### config.mk
export PLATFORM = ihp-sg13g2
export DESIGN_NAME = fifo_rd_stage
export DESIGN_NICKNAME = d
export VERILOG_FILES = /design/src/rtl/fifo_rd_stage.sv
export SDC_FILE = /design/constraint.sdc
export NUM_CORES = 1
export LEC_CHECK = 0
export BUFFER_PORTS_ARGS = -buffer_cell sg13g2_buf_2
export CORE_MARGIN = 17
export CORE_UTILIZATION = 49
export CTS_BUF_LIST = sg13g2_buf_16
export DETAILED_ROUTE_END_ITERATION = 7
export PLACE_DENSITY_LB_ADDON = 0.2
export SYNTH_ARGS = -nofsm -noshare
export SYNTH_HDL_FRONTEND = slang
export SYNTH_SLANG_ARGS = --single-unit
### constraint.sdc
create_clock -name clk -period 1.25 [get_ports clk]
set_clock_uncertainty 0.2 [all_clocks]
set_input_delay 0.125 -clock clk [delete_from_list [all_inputs] [get_ports clk]]
set_output_delay 0.125 -clock clk [all_outputs]
set_load 0.01 [all_outputs]
### src/rtl/fifo_rd_stage.sv
// Prefetching read stage: pulls words from a 1-cycle-latency FIFO into a 2-entry buffer for an m_* valid/ready port.
// Latency 2 cycles from fifo_rd_en to m_valid; reads stop once buffered plus in-flight words would exceed the buffer.
module fifo_rd_stage #(
    parameter int FIFO_WIDTH = 16,
    parameter int BUF_DEPTH  = 2
) (
    input  logic                  clk,
    input  logic                  rst,
    input  logic                  enable,
    input  logic                  fifo_empty,
    input  logic [FIFO_WIDTH-1:0] fifo_data_out,
    input  logic                  fifo_underflow,
    output logic                  fifo_rd_en,
    output logic [FIFO_WIDTH-1:0] m_data,
    output logic                  m_valid,
    input  logic                  m_ready,
    output logic [15:0]           rd_count,
    output logic                  underflow_err
);

    localparam int PW = $clog2(BUF_DEPTH);
    localparam int OW = $clog2(BUF_DEPTH + 1);

    logic [FIFO_WIDTH-1:0] entry [BUF_DEPTH];
    logic [PW-1:0]         rd_ptr;
    logic [PW-1:0]         wr_ptr;
    logic [OW-1:0]         occ;
    logic                  pend;
    logic                  pop;
    logic                  capture;
    logic [OW:0]           occ_fut;

    assign pop     = m_valid & m_ready;
    assign capture = pend & ~fifo_underflow;

    // Occupancy the buffer will have once the in-flight word lands and this cycle's pop leaves.
    assign occ_fut    = {1'b0, occ} + {{OW{1'b0}}, pend} - {{OW{1'b0}}, pop};
    assign fifo_rd_en = ~rst & enable & ~fifo_empty & (occ_fut < (OW+1)'(BUF_DEPTH));

    assign m_valid = (occ != '0);
    assign m_data  = entry[rd_ptr];

    always_ff @(posedge clk) begin
        if (rst) begin
            occ           <= '0;
            pend          <= 1'b0;
            rd_ptr        <= '0;
            wr_ptr        <= '0;
            rd_count      <= 16'd0;
            underflow_err <= 1'b0;
            for (int i = 0; i < BUF_DEPTH; i++) begin
                entry[i] <= '0;
            end
        end else begin
            pend <= fifo_rd_en;
            if (capture) begin
                entry[wr_ptr] <= fifo_data_out;
                wr_ptr        <= wr_ptr + 1'b1;
            end
            if (pop) begin
                rd_ptr   <= rd_ptr + 1'b1;
                rd_count <= rd_count + 16'd1;
            end
            occ <= occ + {{(OW-1){1'b0}}, capture} - {{(OW-1){1'b0}}, pop};
            // A flagged underflow drops the returned word but is remembered until reset.
            if (pend && fifo_underflow) begin
                underflow_err <= 1'b1;
            end
        end
    end

endmodule

==> results of run 1 <==
-- layout make-up --
type	instances	area (µm²)
clock inverters	7	38.10
clock buffers	9	408.2
flip-flops and latches	55	2698
inverters	24	130.6
tie cells	55	399.2
repair buffers	120	1208
fillers	414	2567
multi-input cells	153	1849
-- cell usage after synthesis, types with 4 or more instances --
cell type / count / share of area (%)
a22oi_1: 16 / 3.6
nand3_1: 4 / 0.76
xnor2_1: 7 / 2.1
nor3_1: 5 / 0.94
nor2b_1: 22 / 4.2
inv_1: 24 / 2.7
nand2_1: 6 / 0.91
o21ai_1: 7 / 1.3
a21oi_1: 11 / 2.1
mux2_1: 35 / 13
dfrbpq_1: 55 / 56
nor2_1: 18 / 2.7
buf_1: 8 / 1.2
-- how the worst min path moves through the flow --
stage	endpoint	slack (ps)	cells after the start	startpoint
after floorplan	pend$_SDFF_PP0_	-10	1	fifo_empty
after global placement	pend$_SDFF_PP0_	60	2	fifo_empty
after detailed placement	pend$_SDFF_PP0_	70	2	fifo_empty
after CTS	wr_ptr$_SDFFE_PP0P_	20	4	fifo_underflow
after global routing	entry[1][0]$_SDFFCE_PN0P_	70	3	rst
final	entry[1][0]$_SDFFCE_PN0P_	70	3	rst
-- routing by layer --
metal	routed length, µm	track usage (%)	share of wire [%]	vias to the layer above
Metal2	4934	18.65	56	919
Metal5	0	0	0	-
Metal4	165	0.1596	1.9	0
Metal1	-	-	-	1171
Metal3	3752	10.84	42	27
-- state kept, by name, indices dropped and copies added, names as in the netlist, named ones only --
register	cells
entry	32
occ	2
pend	1
rd_count	16
rd_ptr	1
underflow_err	1
wr_ptr	1
-- power groups by stage --
stage	registers (mW)	clock network (mW)	logic, mW
finish	2.42	1.56	0.171
CTS	2.42	1.60	0.163
floorplan	2.43	0	0.0667
global route	2.42	1.67	0.189
detailed placement	2.43	0	0.126
global placement	2.43	0	0.124
-- what timing repair did --
| item | 4_1_cts | 5_1_grt |
|---|---|---|
| pin swaps | 0 | 7 |
| setup buffers | 1 | 4 |
| resized for setup | 6 | 11 |
| setup endpoints to repair | 9 | 19 |
| endpoints found under the hold margin | 34 | 0 |
| hold buffers | 19 | 0 |
-- cells by family (layout without fill, tap and decap cells) --
family / Yosys count / after routing / share of synthesized area (%)
DFF: 55 / 55 / 56.11
muxes: 35 / 35 / 13.22
AOI/OAI and AO/OA: 34 / 34 / 7.015
other: 1 / 55 / 0.1511
and+or+nand+nor: 74 / 74 / 14.43
xor gates and xnor gates: 10 / 10 / 3.023
buffers and inverters: 38 / 160 / 6.045
-- tightest hold or removal path, cell delays in order --
cell and delay [ps]:
buf_2 110, nor2b_1 50, mux2_1 110
-- through the flow --
stage / cells / area [µm²] / TNS, ps
after global placement: 383 / 5868 / 0
after CTS: 419 / 6661 / -3.104
after global routing: 423 / 6731 / -361.8
after detailed placement: 383 / 5868 / 0
after floorplan: 301 / 5196 / -23.51
final: 423 / 6731 / -5.500
==> run metrics, run 1 <==
post-detailed-routing wire length=8853 µm; reg-to-reg endpoint=rd_count[14]$_SDFFE_PP0P_; reg-to-reg critical path startpoint=occ[1]$_SDFF_PP0_; maximum count of clock buffers along a single path=2; Max transition margin=93.22%; # nets final=440; final cell utilization of the core=72.39%; Critical Path Sink=rd_count[14]$_SDFFE_PP0P_; die boundary width=133 µm; maximum achievable frequency=0.7965 GHz; Die Outline Area=17,690 µm²; vias per std cell=5.005; Core ar.=9299 µm²; DRC violation count after routing=0; Worst Reg2Reg Path Length in Cells=5; well tap count=0; count of final hold-check violations=0; pin count of the biggest net entering global routing=9; ordered list of cells on the worst path=o21ai_1 > or4_1 > buf_2 > or4_1 > a21oi_2; Num CTS Buffers=9; max_cap viols=0; initial core utilization=51.65%; number of nets with antenna violations after detailed routing=0; smallest setup slack after layout=-5.500 ps; delay-heaviest family, CP=simple AND/OR/NAND/NOR gates; r2r setup slk=-5 ps; measured slew at the worst slew-check pin=170.0 ps; Crit path largest cell delay=290 ps; arrival time worst endpoint=1090 ps; Net Sw Power=592.1 µW; wire length of the first global-routing pass=14,200 µm; commonest non-fill, non-tap cells in the layout=buf_2 (66), tiehi (55), dfrbpq_1 (53), mux2_1 (35), inv_1 (31); outcome=complete, but fails checks; GP Congestion=0.5033; average routed wire per standard cell=20.93 µm; antenna diode count=0; Post-Place Worst Slack=7.322 ps; number of clock sinks=55; Req. time, crit path=1090 ps; VDD IR max=5.861 mV; post-synth design cell area=4803 µm²; proportion of power drawn by combinational gates=4.1%; buffer type at the clock tree root=buf_16; max-fanout violation count=0; count of cell types in the netlist=30; worst hold margin=70.36 ps; leading cell type in the layout, fill and taps excluded=buf_2; layout cell share with drive strength beyond 1=22.22%; initial antenna violation count=0; clock slew at reported path FFs=20 ps; final setup violating endpoints=1; leakage power summed over all cells=210.1 nW; count of final max-slew check failures=0; share of total power in the clock network=37.7%; total power divided by cell area=616.7 nW/µm²; Yosys warnings=1; number of gates on the worst path with buffers counted=5; Die Span Y=133 µm; switching portion of total power=14.26%; critical path launch point type=flop; Max FO, Critical Path=5; instance count of the mapped netlist=247; combined global-route utilization of all metal layers=7.170%; initial drt markers=104; via count of the first global-routing pass=2,293; Tcrit/Tclk final=100.4%; post-synthesis sequential area ratio=56.11%; Slowest-stage cell, CP=or4_1; crit path from=occ[1]$_SDFF_PP0_; insertion delay of the later-clocked pin in the worst-skew pair=160 ps; cell internal pwr=3.559 mW; setup repair after global routing missed its margin=true; clock tree from TritonCTS=done; min Tclk post-route=1255 ps; via count=2,117; critical path class=flop to flop; Syn Area/Cell=19.44 µm²; area added between synthesis and finish=40.16%; number of iterations in the first detailed-routing pass=4; Worst Hold Class=input port to flop; violated checks=setup timing; Port-buffer cells=56; post-route total power=4.151 mW; Rows=25; Worst Path Buf+Inv=1; remaining global-route overflow=0; count of pins on the block boundary=57; relative contribution of sequential cells to total power=58.2%; detailed placer's ending HPWL=6644 µm; cell repeated most along the worst path=or4_1; top_reg_cell synth=dfrbpq_1; deepest level of the CTS H-tree=3; kind of capture point of the worst setup path=flop; Yosys reg bits=55
Power figures use the tool's default switching activity.
==> run 2, diff against run 1 <==
MAX_ROUTING_LAYER = Metal4   (was not set)
==> run 2 against run 1 <==
The run still ends with setup timing unresolved. Hold slack better by 1.7 ps. Sequential share of layout area about the same. Power increased by 0.10%. Core utilization decreased by 0.078 points. Largest power group unchanged.
==> run metrics, run 2 (same netlist as run 1, synthesis figures left out) <==
arrival time worst endpoint=1090 ps (about the same); smallest setup slack after layout=-4.188 ps (was -5.500 ps); measured slew at the worst slew-check pin=169.8 ps (was 170.0 ps); initial antenna violation count=0 (unchanged); number of flip-flops under the largest register name=32 (unchanged); cell repeated most along the worst path=or4_1 (unchanged); critical path class=flop to flop (unchanged); maximum count of clock buffers along a single path=2 (unchanged); Sum Neg Setup Slack=-4.188 ps (was -5.500 ps); # nets final=439 (was 440); outcome=complete, but fails checks (unchanged); largest registers=entry: 32 flops, rd_count: 16 flops, occ: 2 flops (unchanged); Num CTS Buffers=9 (unchanged); instance count after placement with tap cells included=383 (unchanged); Max transition margin=93.23% (was 93.22%); DRC violation count after routing=0 (unchanged); layout cell share with drive strength beyond 1=22.27% (was 22.22%); worst hold margin=72.05 ps (was 70.36 ps); average routed wire per standard cell=20.84 µm (was 20.93 µm); maximum achievable frequency=0.7973 GHz (was 0.7965 GHz); violated checks=setup timing (unchanged); area added between synthesis and finish=40.01% (was 40.16%); buffer type at the clock tree root=buf_16 (unchanged); Tcrit/Tclk final=100.3% (was 100.4%); commonest non-fill, non-tap cells in the layout=buf_2 (66), tiehi (55), dfrbpq_1 (53), mux2_1 (35), inv_1 (31) (unchanged); min Tclk post-route=1254 ps (was 1255 ps); count of final max-slew check failures=0 (unchanged); total power divided by cell area=618.0 nW/µm² (was 616.7 nW/µm²); combined global-route utilization of all metal layers=10.02% (was 7.170%); Rows=25 (unchanged); final cell utilization of the core=72.31% (was 72.39%); setup repair after global routing missed its margin=true (unchanged); Worst Hold Class=input port to flop (unchanged); Req. time, crit path=1090 ps (about the same); detailed placer's ending HPWL=6644 µm (unchanged); GP Congestion=0.6234 (was 0.5033); antenna diode count=0 (unchanged); critical path launch point type=flop (unchanged); post-route total power=4.156 mW (was 4.151 mW); leading cell type in the layout, fill and taps excluded=buf_2 (unchanged); final setup violating endpoints=1 (unchanged); Port-buffer cells=56 (unchanged); filler cell count in the final layout=415 (was 414); final standard cell area without fillers=6724 µm² (was 6731 µm²); Core ar.=9299 µm² (unchanged); number of standard cells in the layout, taps in and fillers out=422 (was 423); pin count of the biggest net entering global routing=9 (unchanged); vias per std cell=5.031 (was 5.005); insertion delay of the later-clocked pin in the worst-skew pair=160 ps (about the same); count of final hold-check violations=0 (unchanged); leakage power summed over all cells=210.3 nW (was 210.1 nW); Max FO, Critical Path=5 (unchanged); ordered list of cells on the worst path=o21ai_1 > or4_1 > buf_2 > or4_1 > a21oi_2 (unchanged); via count of the first global-routing pass=2,302 (was 2,293); Slowest-stage cell, CP=or4_1 (unchanged); number of nets with antenna violations after detailed routing=0 (unchanged); Post-Place Worst Slack=7.322 ps (unchanged); count of pins on the block boundary=57 (unchanged); Die Outline Area=17,690 µm² (unchanged); well tap count=0 (unchanged); die boundary width=133 µm (unchanged); clock slew at reported path FFs=20 ps (about the same); clock tree from TritonCTS=done (unchanged); VDD IR max=5.826 mV (was 5.861 mV); remaining global-route overflow=0 (unchanged); number of iterations in the first detailed-routing pass=4 (unchanged); wire length of the first global-routing pass=14,260 µm (was 14,200 µm); number of clock sinks=55 (unchanged); kind of capture point of the worst setup path=flop (unchanged); deepest level of the CTS H-tree=3 (unchanged); max-fanout violation count=0 (unchanged); Top reg by flops=entry (unchanged); via count=2,123 (was 2,117); area post-placement=5868 µm² (unchanged); Die Span Y=133 µm (unchanged); initial drt markers=109 (was 104); Crit path largest cell delay=290 ps (about the same); initial core utilization=51.65% (unchanged); max_cap viols=0 (unchanged); post-detailed-routing wire length=8795 µm (was 8853 µm)
[run 2: path summary, 6_finish.rpt]
kind	startpoint	endpoint	slack [ps]	depth (start not counted)
setup / recovery	occ[1]$_SDFF_PP0_	rd_count[14]$_SDFFE_PP0P_	-4	5
hold / removal	rst	entry[1][0]$_SDFFCE_PN0P_	70	3
setup reg to reg	occ[1]$_SDFF_PP0_	rd_count[14]$_SDFFE_PP0P_	-4	5
hold reg to reg	underflow_err$_SDFFE_PP0P_	underflow_err$_SDFFE_PP0P_	90	2
[run 2: power by group]
part	internal, mW	switching (mW)
registers	2.41	0.00757
logic	0.0873	0.0834
clock network	1.06	0.506
total	3.56	0.596
[run 2: per-layer routing]
metal   up-vias  wire [µm]  GRT usage [%]
Metal2      918       4920          18.94
Metal1     1173          -              -
Metal4        0        179         0.1596
Metal3       32       3696          10.74
Metal5        -          0              -
[run 2: repair_timing]
action                                  in CTS  in global routing
endpoints found under the setup margin       9                 22
setup buffers                                1                  3
pin swaps                                    0                  7
resized for setup                            6                 11
hold endpoints to repair                    34                  0
hold buffers                                19                  0
[run 2: critical path, delay by kind of cell (launching register included)]
family / cells / cell delay (ps)
AND/OR/NAND/NOR: 2 / 480
AO/OA/AOI/OAI: 2 / 150
buffers and inverters: 1 / 120
flip-flops: 1 / 190
[run 2: final cells by class]
type / count / area (µm²) / area share [%]
sequential: 55 / 2698 / 40.12
multi-input combinational: 153 / 1849 / 27.50
timing repair buffer: 119 / 1201 / 17.86
clock buffer: 9 / 408.2 / 6.071
tie: 55 / 399.2 / 5.936
inverter: 24 / 130.6 / 1.943
clock inverter: 7 / 38.10 / 0.5666
==> run 3, diff against run 2 <==
--- a/config.mk
+++ b/config.mk
@@ -7,4 +7,5 @@
 export LEC_CHECK = 0
 export BUFFER_PORTS_ARGS = -buffer_cell sg13g2_buf_2
+export CORE_ASPECT_RATIO = 0.9
 export CORE_MARGIN = 17
 export CORE_UTILIZATION = 49
@@ -16,2 +17,3 @@
 export SYNTH_HDL_FRONTEND = slang
 export SYNTH_SLANG_ARGS = --single-unit
+export TNS_END_PERCENT = 10
==> constraint.sdc (replaced) <==
create_clock -name clk -period 1.25 [get_ports clk]
set_clock_uncertainty 0.2 [all_clocks]
set_input_delay 0.25 -clock clk [delete_from_list [all_inputs] [get_ports clk]]
set_output_delay 0.25 -clock clk [all_outputs]
set_load 0.01 [all_outputs]
==> run 3 against run 2 <==
The flow still finishes with violations (setup timing). Combinational power shrank 22%. Core utilization fell by 4.1 points. Routed wire length shrank 5.1%. Critical path depth up 1. Register-to-register slack got worse by 40 ps. Sequential cell count is the same. Final cell count is 4.5% lower. Design area fell by 4.6%. Worst setup slack worse by 67 ps. First-iteration DRC count is 6.4% lower. Clock power is essentially flat. Largest power group unchanged. Highest routed layer unchanged.
==> run metrics, run 3 (same netlist as run 1, synthesis figures left out) <==
outcome=complete, but fails checks (unchanged); violated checks=setup timing (unchanged); pin count of the biggest net entering global routing=9 (unchanged); count of final hold-check violations=0 (unchanged); Core ar.=9406 µm² (was 9299 µm²); Net Sw Power=595.8 µW (was 596.5 µW); clock slew at reported path FFs=20 ps (about the same); DRC violation count after routing=0 (unchanged); Max transition margin=92.30% (was 93.23%); Sum Neg Setup Slack=-204.4 ps (was -4.188 ps); average routed wire per standard cell=20.71 µm (was 20.84 µm); leading cell type in the layout, fill and taps excluded=buf_2 (unchanged); Tcrit/Tclk final=105.7% (was 100.3%); combined global-route utilization of all metal layers=9.366% (was 10.02%); number of standard cells in the layout, taps in and fillers out=403 (was 422); via count of the first global-routing pass=2,249 (was 2,302); VDD IR max=12.78 mV (was 5.826 mV); buffer type at the clock tree root=buf_16 (unchanged); Max FO, Critical Path=3 (was 5); number of nets with antenna violations after detailed routing=0 (unchanged); Die Outline Area=17,700 µm² (was 17,690 µm²); proportion of power drawn by combinational gates=3.2% (was 4.1%); Top Layer Used=Metal4 (unchanged); wire length of the first global-routing pass=13,460 µm (was 14,260 µm); via count=2,019 (was 2,123); number of clock sinks=55 (unchanged); remaining global-route overflow=0 (unchanged); setup repair after global routing missed its margin=true (unchanged); initial antenna violation count=0 (unchanged); ordered list of cells on the worst path=buf_2 > nand2b_2 > a21oi_2 > nor2_2 > nor4_2 > buf_2 (was o21ai_1 > or4_1 > buf_2 > or4_1 > a21oi_2); commonest non-fill, non-tap cells in the layout=buf_2 (61), tiehi (55), dfrbpq_1 (53), mux2_1 (35), buf_1 (35) (was buf_2 (66), tiehi (55), dfrbpq_1 (53), mux2_1 (35), inv_1 (31)); instance count after placement with tap cells included=383 (unchanged); Worst Hold Class=input port to flop (unchanged); wire length on Metal3=3545 µm (was 3696 µm); Num CTS Buffers=9 (unchanged); Rows=24 (was 25); critical path launch point type=flop (unchanged); Crit path largest cell delay=170 ps (was 290 ps); clock tree from TritonCTS=done (unchanged); critical path class=flop to output pin (was flop to flop); well tap count=0 (unchanged); number of iterations in the first detailed-routing pass=4 (unchanged); Top reg by flops=entry (unchanged); max-fanout violation count=0 (unchanged); cell internal pwr=3.528 mW (was 3.559 mW); initial core utilization=51.06% (was 51.65%); kind of capture point of the worst setup path=output pin (was flop); wire length on Metal2=4743 µm (was 4920 µm); measured slew at the worst slew-check pin=193.0 ps (was 169.8 ps); antenna diode count=0 (unchanged); share of total power in the clock network=38.2% (was 37.8%); Port-buffer cells=56 (unchanged); relative contribution of sequential cells to total power=58.6% (was 58.1%); total power divided by cell area=643.0 nW/µm² (was 618.0 nW/µm²); layout cell share with drive strength beyond 1=22.08% (was 22.27%); final standard cell area without fillers=6414 µm² (was 6724 µm²); area post-placement=5900 µm² (was 5868 µm²); die boundary width=138.4 µm (was 133 µm); GP Congestion=0.6178 (was 0.6234); number of flip-flops under the largest register name=32 (unchanged); vias per std cell=5.010 (was 5.031); maximum achievable frequency=0.7568 GHz (was 0.7973 GHz); count of pins on the block boundary=57 (unchanged); Die Span Y=127.9 µm (was 133 µm); arrival time worst endpoint=870 ps (was 1090 ps); switching portion of total power=14.45% (was 14.35%); cell repeated most along the worst path=buf_2 (was or4_1); area added between synthesis and finish=33.55% (was 40.01%); min Tclk post-route=1321 ps (was 1254 ps); leakage power summed over all cells=225.3 nW (was 210.3 nW); maximum count of clock buffers along a single path=2 (unchanged); initial drt markers=102 (was 109); total Metal4 wirelength after detailed routing=59 µm (was 179 µm); max_cap viols=0 (unchanged); insertion delay of the later-clocked pin in the worst-skew pair=160 ps (about the same); Req. time, crit path=800 ps (was 1090 ps); post-detailed-routing wire length=8348 µm (was 8795 µm); count of final max-slew check failures=0 (unchanged); final setup violating endpoints=5 (was 1); smallest setup slack after layout=-71.43 ps (was -4.188 ps); quantity of hold-fixing buffers added after cts=0 (was 19); largest registers=entry: 32 flops, rd_count: 16 flops, occ: 2 flops (unchanged); Post-Place Worst Slack=-93.79 ps (was 7.322 ps); deepest level of the CTS H-tree=3 (unchanged); detailed placer's ending HPWL=6504 µm (was 6644 µm); Slowest-stage cell, CP=dfrbpq_1 (was or4_1); # nets final=420 (was 439)
-- run 3: layer usage --
layer | vias up | GRT usage, %
Metal5 | - | -
Metal4 | 0 | 0.08217
Metal3 | 13 | 10.21
Metal2 | 876 | 17.47
Metal1 | 1130 | -
-- run 3: final cells by class --
class                   count  area (µm²)
multi-input cells         153        1856
clock inverters             7       38.10
repair buffers            100       883.6
fillers                   458        2992
flip-flops and latches     55        2698
clock buffers               9       408.2
inverters                  24       130.6
tie cells                  55       399.2
-- run 3: power groups by stage --
stage / logic (mW) / registers [mW] / clock network (mW)
4_1_cts: 0.130 / 2.41 / 1.60
2_1_floorplan: 0.0667 / 2.43 / 0
5_1_grt: 0.149 / 2.41 / 1.67
3_3_place_gp: 0.126 / 2.43 / 0
3_5_place_dp: 0.127 / 2.43 / 0
6_report: 0.133 / 2.42 / 1.58
-- run 3: final timing paths --
check | startpoint | to | slack [ps] | cells after the start
hold / removal | fifo_empty | pend$_SDFF_PP0_ | 30 | 2
setup / recovery | occ[0]$_SDFF_PP0_ | fifo_rd_en | -70 | 6
hold reg to reg | underflow_err$_SDFFE_PP0P_ | underflow_err$_SDFFE_PP0P_ | 100 | 2
setup reg to reg | rd_count[2]$_SDFFE_PP0P_ | rd_count[15]$_SDFFE_PP0P_ | -40 | 5
-- run 3: metrics by stage --
stage / power, mW / hold WS [ps] / util, %
3_3_place_gp: 2.559 / 94.12 / 62.73
2_1_floorplan: 2.499 / 86.92 / -
4_1_cts: 4.147 / 17.33 / 67.92
3_5_place_dp: 2.561 / 91.40 / 62.73
6_report: 4.124 / 31.65 / 68.19
5_1_grt: 4.231 / 15.74 / 68.19
-- run 3: critical path: cells and delay by family, from the launching register on --
kind                   cells  cell delay [ps]
AOI/OAI and AO/OA          1               80
DFF                        1              170
buffers and inverters      2              200
and+or+nand+nor            3              260
-- run 3: repair_timing --
item                                   in CTS  in global routing
setup endpoints to repair                  21                 25
gates resized for setup                     6                  2
setup buffers                               2                  2
pin swaps                                   2                  4
cloned                                      0                  0
endpoints found under the hold margin       0                  0
